Note: the PDK is modified. The flow below ran on ASAP7 with modified .lib files, in which the cells' delays, pin capacitances and power were randomly rescaled. The results are therefore not those of the original ASAP7. The other PDK files (.lef, .gds, wire RC) are unchanged.

File: src/rtl/mem_port_arbiter.sv
// mem_port_arbiter: shares one memory port between the instruction-fetch
// requester (read-only) and the data requester (read/write, byte-enabled).
// Data wins by default. A saturating starvation counter forces a fetch grant
// after STARVE_LIMIT consecutive data grants taken while fetch was waiting.
// Only one transaction is in flight at a time, and at least one IDLE cycle
// separates consecutive transactions.
//
// Ports:
//   clk, rst                 clock, synchronous active-high reset
//   i_read/i_addr            fetch request (level, held until i_resp)
//   i_rdata/i_resp           fetch read data / completion pulse
//   d_read/d_write/d_addr    data request (level, held until d_resp)
//   d_wdata/d_byte_enable    data write payload
//   d_rdata/d_resp           data read data / completion pulse
//   pmem_*                   physical memory port
//   busy                     transaction in flight
module mem_port_arbiter #(
  parameter int unsigned ADDR_W       = 16,
  parameter int unsigned DATA_W       = 16,
  parameter int unsigned STARVE_LIMIT = 4
) (
  input  logic                clk,
  input  logic                rst,
  input  logic                i_read,
  input  logic [ADDR_W-1:0]   i_addr,
  output logic [DATA_W-1:0]   i_rdata,
  output logic                i_resp,
  input  logic                d_read,
  input  logic                d_write,
  input  logic [ADDR_W-1:0]   d_addr,
  input  logic [DATA_W-1:0]   d_wdata,
  input  logic [DATA_W/8-1:0] d_byte_enable,
  output logic [DATA_W-1:0]   d_rdata,
  output logic                d_resp,
  output logic                pmem_read,
  output logic                pmem_write,
  output logic [ADDR_W-1:0]   pmem_addr,
  output logic [DATA_W-1:0]   pmem_wdata,
  output logic [DATA_W/8-1:0] pmem_byte_enable,
  input  logic [DATA_W-1:0]   pmem_rdata,
  input  logic                pmem_resp,
  output logic                busy
);

  localparam int unsigned BE_W  = DATA_W / 8;
  localparam int unsigned CNT_W = 4;
  localparam logic [CNT_W-1:0] CNT_MAX = '1;
  localparam logic [CNT_W-1:0] LIMIT   = CNT_W'(STARVE_LIMIT);

  typedef enum logic [1:0] {
    IDLE    = 2'd0,
    SERVE_I = 2'd1,
    SERVE_D = 2'd2
  } state_t;

  state_t              state_q, state_d;
  logic [CNT_W-1:0]    cnt_q, cnt_d;
  logic [ADDR_W-1:0]   addr_q, addr_d;
  logic [DATA_W-1:0]   wdata_q, wdata_d;
  logic [BE_W-1:0]     be_q, be_d;
  logic                rd_q, rd_d;
  logic                wr_q, wr_d;
  logic                d_req;

  // State and grant registers; strobes come straight from these.
  always_ff @(posedge clk) begin
    if (rst) begin
      state_q <= IDLE;
      cnt_q   <= '0;
      addr_q  <= '0;
      wdata_q <= '0;
      be_q    <= '0;
      rd_q    <= 1'b0;
      wr_q    <= 1'b0;
    end else begin
      state_q <= state_d;
      cnt_q   <= cnt_d;
      addr_q  <= addr_d;
      wdata_q <= wdata_d;
      be_q    <= be_d;
      rd_q    <= rd_d;
      wr_q    <= wr_d;
    end
  end

  // Arbitration, grant capture and completion.
  always_comb begin
    state_d = state_q;
    cnt_d   = cnt_q;
    addr_d  = addr_q;
    wdata_d = wdata_q;
    be_d    = be_q;
    rd_d    = rd_q;
    wr_d    = wr_q;
    d_req   = d_read | d_write;

    case (state_q)
      IDLE: begin
        // Fetch wins only when alone or once data has starved it long enough.
        if (i_read && (!d_req || (cnt_q >= LIMIT))) begin
          state_d = SERVE_I;
          addr_d  = i_addr;
          wdata_d = '0;
          be_d    = '1;
          rd_d    = 1'b1;
          wr_d    = 1'b0;
          cnt_d   = '0;
        end else if (d_req) begin
          state_d = SERVE_D;
          addr_d  = d_addr;
          wdata_d = d_wdata;
          be_d    = d_byte_enable;
          // Simultaneous read and write is treated as a write.
          rd_d    = ~d_write;
          wr_d    = d_write;
          if (i_read) begin
            cnt_d = (cnt_q == CNT_MAX) ? cnt_q : cnt_q + CNT_W'(1);
          end else begin
            cnt_d = '0;
          end
        end
      end
      SERVE_I, SERVE_D: begin
        if (pmem_resp) begin
          state_d = IDLE;
          rd_d    = 1'b0;
          wr_d    = 1'b0;
        end
      end
      default: begin
        state_d = IDLE;
        rd_d    = 1'b0;
        wr_d    = 1'b0;
      end
    endcase
  end

  assign pmem_read        = rd_q;
  assign pmem_write       = wr_q;
  assign pmem_addr        = addr_q;
  assign pmem_wdata       = wdata_q;
  assign pmem_byte_enable = be_q;

  // Completion is returned in the same cycle as pmem_resp.
  assign i_resp  = (state_q == SERVE_I) && pmem_resp;
  assign d_resp  = (state_q == SERVE_D) && pmem_resp;
  assign i_rdata = pmem_rdata;
  assign d_rdata = pmem_rdata;
  assign busy    = (state_q != IDLE);

endmodule

File: config.mk
export PLATFORM = asap7
export DESIGN_NAME = mem_port_arbiter
export DESIGN_NICKNAME = d
export VERILOG_FILES = /design/src/rtl/mem_port_arbiter.sv
export SDC_FILE = /design/constraint.sdc
export NUM_CORES = 1
export LEC_CHECK = 0
export CAP_MARGIN = 40
export CORE_AREA = 1 1 9.8 10
export CORNER = TC
export DETAILED_ROUTE_END_ITERATION = 12
export DIE_AREA = 0 0 10.8 11
export DONT_BUFFER_PORTS = 1
export PLACE_DENSITY = 0.63
export SLEW_MARGIN = 20
export SYNTH_ARGS = -nofsm -noshare
export SYNTH_HDL_FRONTEND = slang
export SYNTH_SLANG_ARGS = --single-unit
export TC_NLDM_LIB_FILES = /design/modified/asap7sc7p5t_AO_RVT_TT_nldm_211120.lib /design/modified/asap7sc7p5t_INVBUF_RVT_TT_nldm_220122.lib /design/modified/asap7sc7p5t_OA_RVT_TT_nldm_211120.lib /design/modified/asap7sc7p5t_SIMPLE_RVT_TT_nldm_211120.lib /design/modified/asap7sc7p5t_SEQ_RVT_TT_nldm_220123.lib
export TNS_END_PERCENT = 50
File: constraint.sdc
# times in ps, capacitances in fF
create_clock -name clk -period 166 [get_ports clk]
set_input_delay 24.9 -clock clk [delete_from_list [all_inputs] [get_ports clk]]
set_output_delay 24.9 -clock clk [all_outputs]
set_load 0.5 [all_outputs]
File: asap7_excerpts/config.mk
# From asap7/config.mk (excerpt)
# The design's config.mk overrides what is set with ?=.
export DONT_USE_CELLS          = *x1p*_ASAP7* *xp*_ASAP7*
export DONT_USE_CELLS          += SDF* ICG*
export PLACE_DENSITY ?= 0.60
export MIN_ROUTING_LAYER       ?= M2
export MIN_CLK_ROUTING_LAYER   ?= M4
export MAX_ROUTING_LAYER       ?= M7
File: asap7_excerpts/tech.lef
# From asap7/lef/asap7_tech_1x_201209.lef (excerpt)
LAYER M1
  TYPE ROUTING ;
  DIRECTION VERTICAL ;
  PITCH 0.036 ;
  WIDTH 0.018 ;
END M1
LAYER M2
  TYPE ROUTING ;
  DIRECTION HORIZONTAL ;
  WIDTH 0.018 ;
  PITCH 0.045 0.036 ;
END M2
LAYER M3
  TYPE ROUTING ;
  DIRECTION VERTICAL ;
  PITCH 0.036 ;
  WIDTH 0.018 ;
END M3
LAYER M4
  TYPE ROUTING ;
  DIRECTION HORIZONTAL ;
  PITCH 0.048 ;
  WIDTH 0.024 ;
END M4
LAYER M5
  TYPE ROUTING ;
  DIRECTION VERTICAL ;
  PITCH 0.048 ;
  WIDTH 0.024 ;
END M5
LAYER M6
  TYPE ROUTING ;
  DIRECTION HORIZONTAL ;
  PITCH 0.064 ;
  WIDTH 0.032 ;
END M6
LAYER M7
  TYPE ROUTING ;
  DIRECTION VERTICAL ;
  PITCH 0.064 ;
  WIDTH 0.032 ;
  TYPE ROUTING ;
  DIRECTION VERTICAL ;
END M7
# From asap7/lef/asap7sc7p5t_28_R_1x_220121a.lef (excerpt)
SITE asap7sc7p5t
  CLASS CORE ;
  SIZE 0.054 BY 0.270 ;
END asap7sc7p5t
File: asap7_excerpts/setRC.tcl
# From asap7/setRC.tcl (excerpt)
# kohm/um and fF/um, for estimates until the routed wires are extracted.
set_layer_rc -layer M2 -resistance 4.62311E-02 -capacitance 1.84542E-01
set_layer_rc -layer M3 -resistance 3.63251E-02 -capacitance 1.53955E-01
set_layer_rc -layer M4 -resistance 2.03083E-02 -capacitance 1.89434E-01
set_layer_rc -layer M5 -resistance 1.93005E-02 -capacitance 1.71593E-01
set_layer_rc -layer M6 -resistance 1.18619E-02 -capacitance 1.76146E-01
set_layer_rc -layer M7 -resistance 1.25311E-02 -capacitance 1.47030E-01
set_wire_rc -signal -resistance 3.23151E-02 -capacitance 1.73323E-01
set_wire_rc -clock -resistance 5.13971E-02 -capacitance 1.44549E-01
File: asap7_excerpts/modified/cells.lib
/* modified .lib (not the original values) */
/* An excerpt, not the whole library; the values are the modified ones that the flow read. It holds,
   for a selection of cell families, the type with the most total area after synthesis of the first
   run. Some cells of the worst setup path after synthesis of the first run are included. Delay
   tables are given for some arcs of that path, cut to the rows and columns near its slews and
   loads. Of an arc's conditions, only those that set its delay on the path are kept. The other
   tables are samples, cut to their first index points. Units and nominal conditions, the same in
   each file, are given once. Everything else is left out. */
/* /design/modified/asap7sc7p5t_AO_RVT_TT_nldm_211120.lib (modified) */
library (asap7sc7p5t_AO_RVT_TT_nldm_211120) {
  delay_model : table_lookup;
  capacitive_load_unit (1,ff);
  leakage_power_unit : "1pW";
  time_unit : "1ps";
  voltage_unit : "1V";
  nom_voltage : 0.7;
  lu_table_template (delay_template_7x7_x1) {
    variable_1 : input_net_transition;
    variable_2 : total_output_net_capacitance;
  }
  power_lut_template (power_template_7x7_x1) {
    variable_1 : input_transition_time;
    variable_2 : total_output_net_capacitance;
  }
  cell (AO222x2_ASAP7_75t_R) {
    area : 0.17496;
    leakage_power () {
      value : 297.394;
    }
    pin (Y) {
      direction : output;
      function : "(A1 * A2) + (B1 * B2) + (C1 * C2)";
      max_capacitance : 92.16;
      timing () {
        related_pin : "A2";
        timing_sense : positive_unate;
        timing_type : combinational;
        when : "(A1 * B1 * !B2 * C1 * !C2)";
        cell_fall (delay_template_7x7_x1) {
          index_1 ("5, 10");
          index_2 ("1.44, 2.88, 5.76");
          values ( \
            "34.4078, 37.9035, 43.422", \
            "35.4523, 38.9686, 44.4534" \
          );
        }
      }
      internal_power () {
        related_pin : "C2";
        when : "(!A1 * !A2 * !B1 * !B2 * C1)";
        rise_power (power_template_7x7_x1) {
          index_1 ("5, 10");
          index_2 ("1.44, 2.88");
          values ( \
            "0.178908, 0.186647", \
            "0.176684, 0.184064" \
          );
        }
      }
    }
    pin (A1) {
      direction : input;
      capacitance : 0.624673;
      rise_capacitance : 0.61647;
      fall_capacitance : 0.624673;
    }
    pin (A2) {
      direction : input;
      capacitance : 0.586719;
      rise_capacitance : 0.586712;
      fall_capacitance : 0.586719;
    }
    pin (B1) {
      direction : input;
      capacitance : 0.620614;
      rise_capacitance : 0.61305;
      fall_capacitance : 0.620614;
    }
    pin (B2) {
      direction : input;
      capacitance : 0.568912;
      rise_capacitance : 0.568912;
      fall_capacitance : 0.567476;
    }
    pin (C1) {
      direction : input;
      capacitance : 0.671624;
      rise_capacitance : 0.671624;
      fall_capacitance : 0.670598;
    }
    pin (C2) {
      direction : input;
      capacitance : 0.622197;
      rise_capacitance : 0.622197;
      fall_capacitance : 0.613999;
    }
  }
}
/* /design/modified/asap7sc7p5t_INVBUF_RVT_TT_nldm_220122.lib (modified) */
library (asap7sc7p5t_INVBUF_RVT_TT_nldm_211120) {
  lu_table_template (delay_template_7x7_x1) {
    variable_1 : input_net_transition;
    variable_2 : total_output_net_capacitance;
  }
  power_lut_template (power_template_7x7_x1) {
    variable_1 : input_transition_time;
    variable_2 : total_output_net_capacitance;
  }
  cell (BUFx12f_ASAP7_75t_R) {
    area : 0.26244;
    pin (Y) {
      direction : output;
      function : "A";
      max_capacitance : 368.64;
      timing () {
        related_pin : "A";
        timing_sense : positive_unate;
        timing_type : combinational;
        cell_fall (delay_template_7x7_x1) {
          index_1 ("5, 10, 20");
          index_2 ("5.76, 11.52, 23.04");
          values ( \
            "13.0025, 14.8909, 18.041", \
            "14.4971, 16.3906, 19.5562", \
            "17.298, 19.1846, 22.3282" \
          );
        }
      }
    }
    pin (A) {
      direction : input;
      capacitance : 2.4366;
      rise_capacitance : 2.4366;
      fall_capacitance : 2.43507;
    }
  }
  cell (BUFx2_ASAP7_75t_R) {
    area : 0.0729;
    leakage_power () {
      value : 186.904;
    }
    pin (Y) {
      direction : output;
      function : "A";
      max_capacitance : 92.16;
      internal_power () {
        related_pin : "A";
        rise_power (power_template_7x7_x1) {
          index_1 ("5, 10, 20");
          index_2 ("1.44, 2.88, 5.76");
          values ( \
            "0.168579, 0.176641, 0.183921", \
            "0.165044, 0.172436, 0.18068", \
            "0.157684, 0.162403, 0.167697" \
          );
        }
      }
    }
    pin (A) {
      direction : input;
      capacitance : 0.55565;
      rise_capacitance : 0.55565;
      fall_capacitance : 0.555599;
    }
  }
  cell (INVx1_ASAP7_75t_R) {
    area : 0.04374;
    leakage_power () {
      value : 62.4137;
    }
    pin (Y) {
      direction : output;
      function : "!A";
      max_capacitance : 46.08;
      timing () {
        related_pin : "A";
        timing_sense : negative_unate;
        timing_type : combinational;
        cell_rise (delay_template_7x7_x1) {
          index_1 ("5, 10");
          index_2 ("0.72, 1.44");
          values ( \
            "6.83808, 9.74284", \
            "8.61237, 11.4997" \
          );
        }
      }
    }
    pin (A) {
      direction : input;
      capacitance : 0.892696;
      rise_capacitance : 0.892696;
      fall_capacitance : 0.892292;
    }
  }
}
/* /design/modified/asap7sc7p5t_OA_RVT_TT_nldm_211120.lib (modified) */
library (asap7sc7p5t_OA_RVT_TT_nldm_211120) {
  lu_table_template (delay_template_7x7_x1) {
    variable_1 : input_net_transition;
    variable_2 : total_output_net_capacitance;
  }
  cell (OA211x2_ASAP7_75t_R) {
    area : 0.11664;
    pin (Y) {
      direction : output;
      function : "(A1 * B * C) + (A2 * B * C)";
      max_capacitance : 92.16;
      timing () {
        related_pin : "B";
        timing_sense : positive_unate;
        timing_type : combinational;
        when : "(A1 * A2 * C)";
        cell_fall (delay_template_7x7_x1) {
          index_1 ("5, 10, 20");
          index_2 ("1.44, 2.88");
          values ( \
            "21.4049, 23.8505", \
            "22.4696, 24.9356", \
            "24.4828, 26.937" \
          );
        }
      }
    }
    pin (A1) {
      direction : input;
      capacitance : 0.47833;
      rise_capacitance : 0.473461;
      fall_capacitance : 0.47833;
    }
    pin (A2) {
      direction : input;
      capacitance : 0.50657;
      rise_capacitance : 0.506318;
      fall_capacitance : 0.50657;
    }
    pin (B) {
      direction : input;
      capacitance : 0.385936;
      rise_capacitance : 0.385936;
      fall_capacitance : 0.379798;
    }
    pin (C) {
      direction : input;
      capacitance : 0.396365;
      rise_capacitance : 0.396365;
      fall_capacitance : 0.387939;
    }
  }
  cell (OAI21x1_ASAP7_75t_R) {
    area : 0.11664;
    leakage_power () {
      value : 179.309;
    }
    pin (Y) {
      direction : output;
      function : "(!A1 * !A2) + (!B)";
      max_capacitance : 46.08;
    }
    pin (A1) {
      direction : input;
      capacitance : 1.09015;
      rise_capacitance : 1.09015;
      fall_capacitance : 1.07511;
    }
    pin (A2) {
      direction : input;
      capacitance : 0.933447;
      rise_capacitance : 0.933447;
      fall_capacitance : 0.933374;
    }
    pin (B) {
      direction : input;
      capacitance : 1.22568;
      rise_capacitance : 1.22358;
      fall_capacitance : 1.22568;
    }
  }
}
/* /design/modified/asap7sc7p5t_SIMPLE_RVT_TT_nldm_211120.lib (modified) */
library (asap7sc7p5t_SIMPLE_RVT_TT_nldm_211120) {
  lu_table_template (delay_template_7x7_x1) {
    variable_1 : input_net_transition;
    variable_2 : total_output_net_capacitance;
  }
  cell (AND2x2_ASAP7_75t_R) {
    area : 0.08748;
    pin (Y) {
      direction : output;
      function : "(A * B)";
      max_capacitance : 92.16;
      timing () {
        related_pin : "A";
        timing_sense : positive_unate;
        timing_type : combinational;
        cell_fall (delay_template_7x7_x1) {
          index_1 ("5, 10, 20");
          index_2 ("2.88, 5.76, 11.52");
          values ( \
            "12.4869, 15.3586, 20.5964", \
            "13.475, 16.3054, 21.6011", \
            "15.407, 18.2566, 23.5192" \
          );
        }
      }
    }
    pin (A) {
      direction : input;
      capacitance : 0.517159;
      rise_capacitance : 0.517159;
      fall_capacitance : 0.50301;
    }
    pin (B) {
      direction : input;
      capacitance : 0.563165;
      rise_capacitance : 0.562847;
      fall_capacitance : 0.563165;
    }
  }
  cell (AND2x4_ASAP7_75t_R) {
    area : 0.1458;
    leakage_power () {
      value : 290.586;
    }
    pin (Y) {
      direction : output;
      function : "(A * B)";
      max_capacitance : 184.32;
      timing () {
        related_pin : "B";
        timing_sense : positive_unate;
        timing_type : combinational;
        cell_fall (delay_template_7x7_x1) {
          index_1 ("10, 20");
          index_2 ("2.88, 5.76");
          values ( \
            "10.7747, 12.43", \
            "12.7361, 14.3878" \
          );
        }
      }
    }
    pin (A) {
      direction : input;
      capacitance : 1.09442;
      rise_capacitance : 1.09442;
      fall_capacitance : 1.07015;
    }
    pin (B) {
      direction : input;
      capacitance : 1.05547;
      rise_capacitance : 1.05443;
      fall_capacitance : 1.05547;
    }
  }
  cell (NAND2x1_ASAP7_75t_R) {
    area : 0.08748;
    leakage_power () {
      value : 96.7096;
    }
    pin (Y) {
      direction : output;
      function : "(!A) + (!B)";
      max_capacitance : 46.08;
      timing () {
        related_pin : "A";
        timing_sense : negative_unate;
        timing_type : combinational;
        cell_rise (delay_template_7x7_x1) {
          index_1 ("5, 10");
          index_2 ("0.72, 1.44, 2.88");
          values ( \
            "7.1602, 9.2055, 13.1947", \
            "8.34382, 10.4563, 14.4322" \
          );
        }
      }
    }
    pin (A) {
      direction : input;
      capacitance : 0.980281;
      rise_capacitance : 0.980281;
      fall_capacitance : 0.944431;
    }
    pin (B) {
      direction : input;
      capacitance : 0.980428;
      rise_capacitance : 0.978955;
      fall_capacitance : 0.980428;
    }
  }
  cell (OR2x2_ASAP7_75t_R) {
    area : 0.08748;
    leakage_power () {
      value : 174.216;
    }
    pin (Y) {
      direction : output;
      function : "(A) + (B)";
      max_capacitance : 92.16;
      timing () {
        related_pin : "A";
        timing_sense : positive_unate;
        timing_type : combinational;
        cell_rise (delay_template_7x7_x1) {
          index_1 ("5, 10");
          index_2 ("1.44, 2.88");
          values ( \
            "10.0927, 11.933", \
            "11.055, 12.904" \
          );
        }
      }
    }
    pin (A) {
      direction : input;
      capacitance : 0.562456;
      rise_capacitance : 0.549958;
      fall_capacitance : 0.562456;
    }
    pin (B) {
      direction : input;
      capacitance : 0.578048;
      rise_capacitance : 0.578048;
      fall_capacitance : 0.57671;
    }
  }
}
/* /design/modified/asap7sc7p5t_SEQ_RVT_TT_nldm_220123.lib (modified) */
library (asap7sc7p5t_SEQ_RVT_TT_nldm_220123) {
  lu_table_template (delay_template_7x7) {
    variable_1 : input_net_transition;
    variable_2 : total_output_net_capacitance;
  }
  power_lut_template (passive_power_template_7x1) {
    variable_1 : input_transition_time;
  }
  cell (DFFHQNx1_ASAP7_75t_R) {
    area : 0.2916;
    leakage_power () {
      value : 252.711;
    }
    pin (QN) {
      direction : output;
      function : "IQN";
      max_capacitance : 46.08;
      timing () {
        related_pin : "CLK";
        timing_sense : non_unate;
        timing_type : rising_edge;
        cell_fall (delay_template_7x7) {
          index_1 ("5, 10");
          index_2 ("0.72, 1.44, 2.88");
          values ( \
            "26.7839, 29.8712, 34.7775", \
            "27.8098, 30.8962, 35.803" \
          );
        }
      }
    }
    pin (CLK) {
      direction : input;
      capacitance : 0.536452;
      rise_capacitance : 0.536148;
      fall_capacitance : 0.536452;
      internal_power () {
        when : "(!D * !QN)";
        fall_power (passive_power_template_7x1) {
          index_1 ("5, 10");
          values ( \
            "0.395948, 0.393579" \
          );
        }
      }
    }
    pin (D) {
      direction : input;
      capacitance : 0.631469;
      rise_capacitance : 0.631469;
      fall_capacitance : 0.627948;
    }
    ff (IQN,IQNN) {
      clocked_on : "CLK";
      next_state : "!D";
    }
  }
}
The following results are with the modified .lib, not the original.
[After elaboration in Yosys (flattened, before gate mapping)]
Cells that the tools add are included.
Operators by class
  add/subtract/negate cells: 1
  order comparisons: 1
  equal/unequal tests: 6
  multiplexer cells: 21
  bitwise gates (word level): 2
  reductions and logical operators: 12
Operator list (number)
  two-way mux 16 bit: 4
  two-way mux 4 bit: 4
  two-way mux 2 bit: 5
  inequality test 3 bit, second input constant: 2
  two-way mux 1 bit: 5
  adder 4 x 1 -> 4 bit, second input constant: 1
  == test 4 bit, second input constant: 1
  greater-or-equal comparator 4 x 3 -> 1 bit, second input constant: 1
  one-hot mux 1 bit (2 select lines): 2
  one-hot mux 2 bit (2 select lines): 1
  AND reduction 2 bit: 2
  nonzero test 2 bit: 2
  logical AND 1 bit: 3
  AND reduction 3 bit: 1
  == test 2 x 1 -> 1 bit, second input constant: 1
  == test 2 bit, second input constant: 1
  logical NOT 2 bit: 1
  inequality test 2 bit, second input constant: 1
  OR reduction 2 bit: 1
  logical NOT 1 bit: 1
  logical OR 1 bit: 1
  inverter 1 bit: 1
  OR 1 bit: 1
Word-level totals
  flip-flop bits (word level): 42
  input bits: 72
  output and inout bits: 71
  logic and storage cells: 50

[Depth between registers and ports, before layout]
Gate-level depths: netlist of the first run.
  word-level depth: 6
  depth in mapped cells: 6
  mapped depth without buffers: 4

[Worst setup path before layout of the first run]
OpenSTA, ideal clock, no wires.
  path type: register to register
  start point: register state_q[0]
  end point: register addr_q[10] (netlist: pmem_addr[10])
  arrival: 146.3 ps
  setup slack: 17.1 ps
  stages on the path, launching flop included: 7
  path buffers: 2
  cells stage by stage: DFFHQNx1 -> AND2x2 -> OA211x2 -> BUFx12f -> BUFx12f -> AO222x2 -> AND2x4
On the way
  longest elaborated chain between the ends: 2
RTL lines
  start, declared: line 56  | state_t state_q, state_d;
  start signal, assigned: line 76  | state_q <= state_d;
  logical NOT 2 bit: line 97  | case (state_q)
  AND reduction 2 bit (no source line)
  end signal, assigned: line 78  | addr_q <= addr_d;
  end, declared: line 58  | logic [ADDR_W-1:0] addr_q, addr_d;
No other way between the ends.
A chain may end at the register's enable or synchronous reset.

[Worst setup path after layout of the first run]
  start point: register state_q[0]
  end point: register addr_q[0] (netlist: pmem_addr[0])
Same word-level chain as after synthesis.

[The excerpt's cells in the synthesized netlist of the first run]
Cells by type
  DFFHQNx1: number 41, area of all instances 11.956 µm²
  BUFx2: number 40, area of all instances 2.916 µm²
  AO222x2: number 16, area of all instances 2.799 µm²
  INVx1: number 48, area of all instances 2.100 µm²
  AND2x4: number 13, area of all instances 1.895 µm²
  AND2x2: number 20, area of all instances 1.750 µm²
  BUFx12f: number 3, area of all instances 0.787 µm²
  OAI21x1: number 4, area of all instances 0.467 µm²
  OA211x2: number 3, area of all instances 0.350 µm²
  OR2x2: number 4, area of all instances 0.350 µm²
  NAND2x1: number 2, area of all instances 0.175 µm²
  types not in the excerpt (11): number 37, area of all instances 4.330 µm²
  total: number 231, area of all instances 29.874 µm²

[Cell delays on the worst setup path before layout of the first run]
OpenSTA, ideal clock, no wires.
Launch
  path type: register to register
  launch clock arrival: 0.0 ps
Arcs
  DFFHQNx1: pins CLK to QN, transitions rise to fall, input slew 0.0 ps, output load 2.68 fF, cell delay 33.1 ps, arrival at the output 33.1 ps
  AND2x2: pins A to Y, transitions fall to fall, input slew 19.8 ps, output load 3.42 fF, cell delay 15.9 ps, arrival at the output 49.0 ps
  OA211x2: pins B to Y, transitions fall to fall, input slew 8.9 ps, output load 2.44 fF, cell delay 23.9 ps, arrival at the output 72.9 ps
  BUFx12f: pins A to Y, transitions fall to fall, input slew 11.6 ps, output load 8.28 fF, cell delay 15.8 ps, arrival at the output 88.7 ps
  BUFx12f: pins A to Y, transitions fall to fall, input slew 8.1 ps, output load 5.87 fF, cell delay 14.0 ps, arrival at the output 102.7 ps
  AO222x2: pins A2 to Y, transitions fall to fall, input slew 6.9 ps, output load 1.06 fF, cell delay 33.9 ps, arrival at the output 136.5 ps
  AND2x4: pins B to Y, transitions fall to fall, input slew 11.4 ps, output load 0.63 fF, cell delay 9.8 ps, arrival at the output 146.3 ps
End of the path
  arrival: 146.3 ps
  data required time: 163.4 ps
  setup slack: 17.1 ps

The following results are with the modified .lib, not the original.
==> results of run 1 <==
## cells in the final DEF (no fill, tap or decap), drive strengths merged
cell type	count
BUF	72
INV	49
DFFHQN	41
AND2	33
AO22	16
AO222	16
OR2	4
OR3	4
AOI21	4
OAI21	4
OA211	3
AND3	3
NAND2	2
AO221	2
OR4	2
OA21	1
OAI22	1
AO21	1
AND4	1
## flip-flops by register name, indices dropped and copies added (netlist names)
| signal | count |
|---|---|
| cnt_q | 3 |
| pmem_byte_enable | 2 |
| pmem_read | 1 |
| pmem_write | 1 |
| state_q | 2 |
| pmem_addr | 16 |
| pmem_wdata | 16 |
## final cells by class
cell class | count | area (um2)
sequential | 41 | 12.0
fill | 361 | 44.5
clock buffer | 5 | 0.365
inverter | 48 | 2.10
clock inverter | 1 | 0.0583
multi-input combinational | 97 | 12.0
timing repair buffer | 67 | 5.13
tap | 66 | 1.92
## kinds of logic after synthesis
| kind of cell | count (synthesis) | synth area share (%) |
|---|---|---|
| buffers and inverters | 93 | 20.0 |
| AO/OA/AOI/OAI | 48 | 22.9 |
| AND/OR/NAND/NOR | 49 | 17.1 |
| flip-flops | 41 | 40.0 |
## power breakdown
part / total (mW) / switching, mW / internal (mW) / leakage [nW]
clock network: 0.132 / 0.0993 / 0.0324 / 0.530
logic: 0.171 / 0.0770 / 0.0943 / 21.9
registers: 0.234 / 0.0110 / 0.223 / 10.2
total: 0.537 / 0.187 / 0.350 / 32.6
## per-stage QoR
step	TNS [ps]	std cells	instance area (um2)	total power, mW	utilization, %
after global placement	0	261	28.8	0.384	37.0
after CTS	0	323	33.3	0.542	42.8
after global routing	-1.01	325	33.5	0.559	43.0
final	0	325	33.5	0.537	43.0
after detailed placement	0	261	28.8	0.384	37.0
after floorplan	0	231	29.9	0.393	-
## layer usage
layer / share of wire, % / track usage, % / vias up
M1: - / - / 788
M2: 32 / 12.4 / 1052
M3: 42 / 11.6 / 178
M4: 18 / 3.85 / 93
M5: 7.5 / 2.69 / 9
M6: 0 / 0.169 / 0
M7: 0 / 0 / -
## repair_timing
action / CTS / global route
hold buffers: 56 / 2
gates resized for setup: 0 / 1
setup endpoints to repair: 0 / 7
endpoints found under the hold margin: 40 / 1
## path summary, 6_finish.rpt
kind         startpoint      endpoint  slack (ps)  cells after the start
max          state_q[0]  pmem_addr[0]           3                      6
min                 rst    state_q[1]           2                      2
max reg2reg  state_q[0]  pmem_addr[0]           3                      6
min reg2reg    cnt_q[1]      cnt_q[2]          37                      2
==> impl_results.md, run 1 <==
* Area leader, netlist: DFFHQNx1
* H-tree depth at 2
* Final GP Congestion at 0.509
* Area growth syn-to-layout at 12.1%
* Critical path class: reg -> reg
* Layout cell share with drive strength beyond 1 at 51.7%
* M4 WL at 111 um
* Diodes inserted at 0
* Post-Route WL at 625 um
* Postcts setup bufs at 0
* Most numerous cell in the Yosys netlist: INVx1
* M3 Wirelength at 264 um
* Worst-margin pin slew at 61.3 ps
* Startpoint Class: flip-flop
* Async set-reset flop share out of synthesis at 0%
* I/O pins at 143
* Place WS at 18.9 ps
* Pwr dens at 16000 nW/um2
* First-pass GRT wire length at 926 um
* Vias in the first global route at 2030
* Setup ws final at 2.65 ps
* Starting density of the core at 38.3%
* Nets at 332
* Slew HR at 80.8%
* Drt pass-1 iters at 4
* Outcome: completed
* Min Tclk post-route at 163 ps
* GRT overflow at 0
* Post-DP HPWL at 418 um
* Bufs and invs on worst path at 2
* Die area at 119 um2
* Top FF cell, synth: DFFHQNx1
* Core outline area at 77.9 um2
* TritonCTS clock tree: done
* Delay-heaviest family, CP: compound AO/OA/AOI/OAI gates
* Synth Register Bits at 41
* Leakage at 32.6 nW
* Synth area leaders: DFFHQNx1, BUFx2, AO222x2
* Finish-stage setup viols at 0
* Slowest-stage cell, CP: DFFHQNx1
* Mapped Cells at 231
* Cell area after technology mapping at 29.9 um2
* Final Slew Violations at 0
* Final Hold Fails at 0
* CP arrival at 205 ps
* Iteration-0 DRC count of the detailed router at 48
* YS warnings at 1
* Syn Area/Cell at 0.129 um2
* Routed Antenna Nets at 0
* Root buffer cell: BUFx2
* Rows at 33
* Hold slack final at 2.39 ps
* Final period util at 98.4%
* Synthesized net count at 303
* Clock Latency Late Sink at 43 ps
* Top cells by count, synth: INVx1, DFFHQNx1, BUFx2
* Top-area cell type share of the netlist area at 40.0%
* Register clock-pin slew on the reported worst setup and hold paths at 31 ps
* Pin count of the biggest net entering global routing at 26
* Die height at 11 um
* Worst Path Required at 208 ps
* DRC Markers at 0
* Peak supply drop at 0.00347 V
* CTS max path bufs at 2
* Cts bufs inserted at 5
* Sink Count at 41
* Drt via density at 6.52
* Peak Freq at 6.12 GHz
* CP Cell Sequence: AND2x2 > OA211x2 > BUFx3 > AO222x2 > BUFx2 > AND2x2
* IO buf count at 0
* Wire per inst at 1.92 um
* CP endpoint kind: flip-flop
* DRT M2 WL at 200 um
* Worst path max stage delay at 34 ps
* Vias at 2120
* Tightest Hold Check Type: in -> reg
* Sequential area share after synthesis at 40.0%
* Most used cell, CP: AND2x2
* CP Max Fanout at 11
* Gr usage total at 6.22%
* Clock skew at 3.63 ps
* Yosys cell types at 22
* Die Span X at 10.8 um
* Unrepaired setup endpoints after global routing: true
* MaxCap Viol Count at 0
Note: power is estimated with default switching activity, not from simulation.
==> run 2, diff against run 1 <==
- ABC_AREA: not set -> 1
- CORE_AREA: 1 1 9.8 10 -> 1 1 10.8 11
- DIE_AREA: 0 0 10.8 11 -> 0 0 11.8 12
The following results are with the modified .lib, not the original.
==> impl_results.md, run 2 <==
* H-tree depth at 2 (unchanged)
* GRT overflow at 0 (unchanged)
* Die Span X at 11.8 um (+9.3%)
* Post-DP HPWL at 487 um (+17%)
* DRT M2 WL at 254 um (+27%)
* Critical path class: reg -> reg
* R2R Path Start: state_q[1]
* Slew HR at 38.6% (-42 points)
* Clock Latency Late Sink at 44 ps (about the same)
* Hold_sp: d_read
* Final setup TNS at 0 ps (unchanged)
* Peak Freq at 6.29 GHz (+2.7%)
* TritonCTS clock tree: done
* Final Slew Violations at 0 (unchanged)
* CTS max path bufs at 2 (unchanged)
* Unrepaired setup endpoints after global routing: false
* Drt pass-1 iters at 2 (-2)
* Pin count of the biggest net entering global routing at 37 (+42%)
* Filler cell count at 498 (+38%)
* Startpoint Class: flip-flop
* Nets at 428 (+29%)
* CP arrival at 192 ps (-13 ps)
* Max layer used: M6
* First-pass GRT wire length at 1140 um (+23%)
* Outcome: completed
* DRC Markers at 0 (unchanged)
* Sink Count at 41 (unchanged)
* Most frequent cells in the layout: INVx1, BUFx2, AOI21x1, DFFHQNx1, NAND2x1
* Tightest Hold Check Type: in -> reg
* M4 WL at 104 um (-6.3%)
* Rows at 36 (+9.1%)
* Worst Path Required at 199 ps (-9 ps)
* Final period util at 95.8% (-2.6 points)
* Top FF cell, synth: DFFHQNx1
* Mapped Cells at 334 (+45%)
* Worst-margin pin slew at 197 ps (+135 ps)
* Async set-reset flop share out of synthesis at 0% (unchanged)
* Clock skew at 4.14 ps (+0.509 ps)
* YS warnings at 1 (unchanged)
* I/O pins at 143 (unchanged)
* Drt via density at 6.06 (-7.1%)
* Final non-filler cell total at 428 (+32%)
* IO buf count at 0 (unchanged)
* Area of the multi-input gates at 17.0 um2 (+42%)
* Sequential area share after synthesis at 32.4% (-7.6 points)
* MaxCap Viol Count at 0 (unchanged)
* Syn Area/Cell at 0.111 um2 (-15%)
* Pwr dens at 14900 nW/um2 (-7.2%)
* Routed Antenna Nets at 0 (unchanged)
* Iteration-0 DRC count of the detailed router at 16 (-67%)
* Hold slack final at 3.52 ps (+1.13 ps)
* Root buffer cell: BUFx2
* Bufs and invs on worst path at 1 (-1)
* Leakage at 37.0 nW (+14%)
* Core outline area at 95.0 um2 (+22%)
* Yosys cell types at 19 (-14%)
* Dpl cells at 357 (+37%)
* CP endpoint kind: flip-flop
* Post-Route WL at 717 um (+15%)
* Gr usage total at 6.14% (-0.077 points)
* CP Max Fanout at 18 (+7)
* Worst path max stage delay at 46 ps (+11 ps)
* M3 Wirelength at 312 um (+18%)
* Top cells by count, synth: INVx1, AOI21x1, BUFx2
* Finish-stage setup viols at 0 (unchanged)
* Die area at 142 um2 (+19%)
* Diodes inserted at 0 (unchanged)
* CP Cell Sequence: AND2x2 > OA21x2 > OAI21x1 > BUFx2 > AOI21x1
* Cts bufs inserted at 5 (unchanged)
* Wire per inst at 1.68 um (-13%)
* Min Tclk post-route at 159 ps (-4.28 ps)
* Final GP Congestion at 0.527 (+3.6%)
* Sequential cell area at 12.0 um2 (unchanged)
* Area growth syn-to-layout at 8.17%
* Vias in the first global route at 2510 (+24%)
* Peak supply drop at 0.00412 V (+19%)
* Vias at 2594 (+22%)
* Synthesized net count at 406 (+34%)
* Top-area cell type share of the netlist area at 32.4% (-7.6 points)
* Starting density of the core at 38.9% (+0.53 points)
* Area leader, netlist: DFFHQNx1
* Slowest-stage cell, CP: DFFHQNx1
* Layout cell share with drive strength beyond 1 at 23.9% (-28 points)
* Commonest non-fill, non-tap cell in the layout: INVx1
* Cell area after technology mapping at 36.9 um2 (+24%)
* Synth Register Bits at 41 (unchanged)
* Most numerous cell in the Yosys netlist: INVx1
* Synth area leaders: DFFHQNx1, AOI21x1, INVx1
* Place WS at 25.6 ps (+6.63 ps)
* Die height at 12 um (+9.1%)
* Register clock-pin slew on the reported worst setup and hold paths at 33 ps (+2 ps)
* Worst Setup SP: state_q[1]
* Final Hold Fails at 0 (unchanged)
* Setup ws final at 6.93 ps (+4.28 ps)
* Delay-heaviest family, CP: compound AO/OA/AOI/OAI gates
run 2: cell types whose count changed after synthesis, moves of 17 or more:
cell / delta
INVx1: +25
NAND2x1: +33
OAI21x1: +18
AOI21x1: +46
AND3x1: +21
AND2x2: -17
run 2: worst reg2reg max path, delay by kind of cell, from the launching register on:
| kind | cells | stage delay (ps) |
|---|---|---|
| compound gates | 3 | 69 |
| flops | 1 | 46 |
| buf+inv | 1 | 17 |
| simple gates | 1 | 17 |
run 2: cell families after synthesis:
| family | share of synthesized area, % |
|---|---|
| simple gates | 21.5 |
| compound gates | 24.5 |
| buf+inv | 21.6 |
| flops | 32.4 |
run 2: area by class of cell:
type                    instances  area share, %
multi-input cells             167           42.6
inverters                      73           8.00
clock buffers                   7           1.39
well taps                      72           5.26
flip-flops and latches         41           29.9
repair buffers                 68           12.9
run 2: repair_timing:
action | 4_1_cts | 5_1_grt
resized for setup | 0 | 0
hold endpoints to repair | 40 | 2
setup buffers | 0 | 0
hold buffers | 62 | 2
run 2: final timing paths:
path,end,slack (ps),cells after the start
worst max register to register,pmem_addr[9],7,5
worst max-delay path,pmem_addr[9],7,5
worst min register to register,pmem_byte_enable[1],38,2
worst min-delay path,cnt_q[1],4,4
run 2: layer usage:
metal / global-route usage (%) / up-vias
M5: 2.28 / 15
M3: 11.5 / 170
M2: 12.2 / 1296
M6: 0.226 / 0
M1: - / 1044
M7: 0 / -
M4: 4.12 / 69
run 2: where the power goes:
group	internal, mW	switching [mW]
logic	0.0822	0.125
registers	0.226	0.0131
clock network	0.0467	0.101
total	0.355	0.240
run 2: through the flow:
step | power [mW] | instance area (um2) | util [%]
after CTS | 0.601 | 39.8 | 41.9
after detailed placement | 0.416 | 34.7 | 36.5
after floorplan | 0.448 | 36.9 | -
after global placement | 0.414 | 34.7 | 36.5
final | 0.595 | 39.9 | 42.0
after global routing | 0.622 | 39.9 | 42.0
==> run 3, diff against run 2 <==
- clock period: 166 -> 185 ps (I/O delays scaled with it)
The following results are with the modified .lib, not the original.
==> impl_results.md, run 3 (same netlist as run 2, synthesis figures left out) <==
* Rows at 36 (unchanged)
* Finish-stage setup viols at 0 (unchanged)
* TritonCTS clock tree: done
* Iteration-0 DRC count of the detailed router at 16 (unchanged)
* R2r endpoint: pmem_addr[6]
* Postcts setup bufs at 0 (unchanged)
* Drt via density at 6.14 (+1.3%)
* Fin util at 41.5% (-0.54 points)
* Most frequent cells in the layout: INVx1, BUFx2, AOI21x1, DFFHQNx1, NAND2x1
* Core outline area at 95.0 um2 (unchanged)
* Vias in the first global route at 2553 (+1.7%)
* Critical path class: reg -> reg
* Vias at 2585 (-0.35%)
* Min Tclk post-route at 158 ps (-0.647 ps)
* Worst-margin pin slew at 200 ps (+3.11 ps)
* Register clock-pin slew on the reported worst setup and hold paths at 31 ps (-2 ps)
* Leakage at 36.0 nW (-2.7%)
* R2R Path Start: state_q[1]
* Pwr dens at 13500 nW/um2 (-9.6%)
* IO buf count at 0 (unchanged)
* Outcome: completed
* First-pass GRT wire length at 1140 um (about the same)
* Routed Antenna Nets at 0 (unchanged)
* DRC Markers at 0 (unchanged)
* Area of the multi-input gates at 17.0 um2 (unchanged)
* Final non-filler cell total at 421 (-1.6%)
* Clock Latency Late Sink at 43 ps (about the same)
* Starting density of the core at 38.9% (unchanged)
* Area growth syn-to-layout at 6.79%
* Peak Freq at 6.31 GHz (+0.41%)
* R2R depth at 5 (unchanged)
* Final period util at 85.6% (-10 points)
* Post_cts resized at 0 (unchanged)
* Clock skew at 3.29 ps (-0.844 ps)
* Die height at 12 um (unchanged)
* Die Span X at 11.8 um (unchanged)
* Worst hold stages at 4 (unchanged)
* GRT overflow at 0 (unchanged)
* Layout cell share with drive strength beyond 1 at 22.3% (-1.5 points)
* Drt pass-1 iters at 3 (+1)
* Hold Buf Count CTS at 56 (-9.7%)
* Final GP Congestion at 0.555 (+5.3%)
* Startpoint Class: flip-flop
* Wire per inst at 1.67 um (-0.18%)
* Dpl cells at 356 (-0.28%)
* CP Max Fanout at 18 (unchanged)
* Endpoint of the worst hold path: pmem_addr[15]
* Diodes inserted at 0 (unchanged)
* Final setup TNS at 0 ps (unchanged)
* Sequential cell area at 12.0 um2 (unchanged)
* CTS max path bufs at 2 (unchanged)
* MaxCap Viol Count at 0 (unchanged)
* Design Power at 0.531 mW (-11%)
* Peak supply drop at 0.00348 V (-16%)
* Slowest-stage cell, CP: DFFHQNx1
* CP arrival at 196 ps (+4 ps)
* CP endpoint kind: flip-flop
* Tightest Hold Check Type: in -> reg
* Root buffer cell: BUFx2
* Post-Route WL at 704 um (-1.8%)
* CP Cell Sequence: AND2x2 > OA21x2 > OAI21x1 > AOI21x1 > BUFx2
* Flop2flop setup slack at 27 ps (+20 ps)
* Final Hold Fails at 0 (unchanged)
* Sink Count at 41 (unchanged)
* Unrepaired setup endpoints after global routing: false
* Commonest non-fill, non-tap cell in the layout: INVx1
* Filler cell count at 481 (-3.4%)
* Hold slack final at 1.99 ps (-1.53 ps)
* I/O pins at 143 (unchanged)
* Worst path max stage delay at 45 ps (about the same)
* Pin count of the biggest net entering global routing at 38 (+2.7%)
* Post-DP HPWL at 482 um (-1.0%)
* Hold_sp: d_addr[15]
* Die area at 142 um2 (unchanged)
* Gr usage total at 6.24% (+0.10 points)
* Nets at 420 (-1.9%)
* Worst Path Required at 222 ps (+23 ps)
* Slew HR at 37.6% (-0.97 points)
* Final Slew Violations at 0 (unchanged)
* H-tree depth at 2 (unchanged)
* Cts bufs inserted at 5 (unchanged)
-- run 3: cell types whose count changed in the layout (fill, tap and decap cells not counted), sizes merged --
cell	change
BUF	-7
-- run 3: worst max path at each step --
stage	startpoint	endpoint	cells after the start
floorplan	state_q[1]	pmem_wdata[0]	5
global placement	state_q[1]	pmem_addr[12]	4
detailed placement	state_q[1]	pmem_addr[9]	4
CTS	state_q[1]	pmem_addr[6]	5
global route	state_q[1]	pmem_addr[6]	5
finish	state_q[1]	pmem_addr[6]	5
-- run 3: worst max-delay path, delay by kind of cell (launching register included) --
kind | cells | cell delay [ps]
and+or+nand+nor | 1 | 16
AOI/OAI and AO/OA | 3 | 64
buffers and inverters | 1 | 19
DFF | 1 | 45
-- run 3: stage by stage --
step / cell area [um2] / setup WS [ps]
2_1_floorplan: 36.9 / 55.1
3_3_place_gp: 34.7 / 47.1
3_5_place_dp: 34.7 / 46.3
4_1_cts: 39.4 / 27.4
5_1_grt: 39.4 / 18.9
6_report: 39.4 / 26.6
-- run 3: power by group --
group	internal, mW	total [mW]	switching [mW]
combinational	0.0721	0.184	0.112
clock	0.0424	0.133	0.0904
sequential	0.203	0.214	0.0116
total	0.317	0.531	0.214
-- run 3: area by class of cell --
type	count	share of cell area [%]
Timing Repair Buffer	60	11.6
Inverter	73	8.10
Clock buffer	8	1.48
Sequential cell	41	30.3
Tap cell	72	5.33
Multi-Input combinational cell	167	43.1
-- run 3: per-layer routing --
metal | part of all wire (%) | GRT usage, % | wire [um]
M2 | 35 | 12.0 | 248
M3 | 43 | 11.8 | 305
M4 | 14 | 4.32 | 99
M5 | 7.0 | 2.60 | 49
M6 | 0.14 | 0.226 | 1
M7 | 0 | 0 | 0
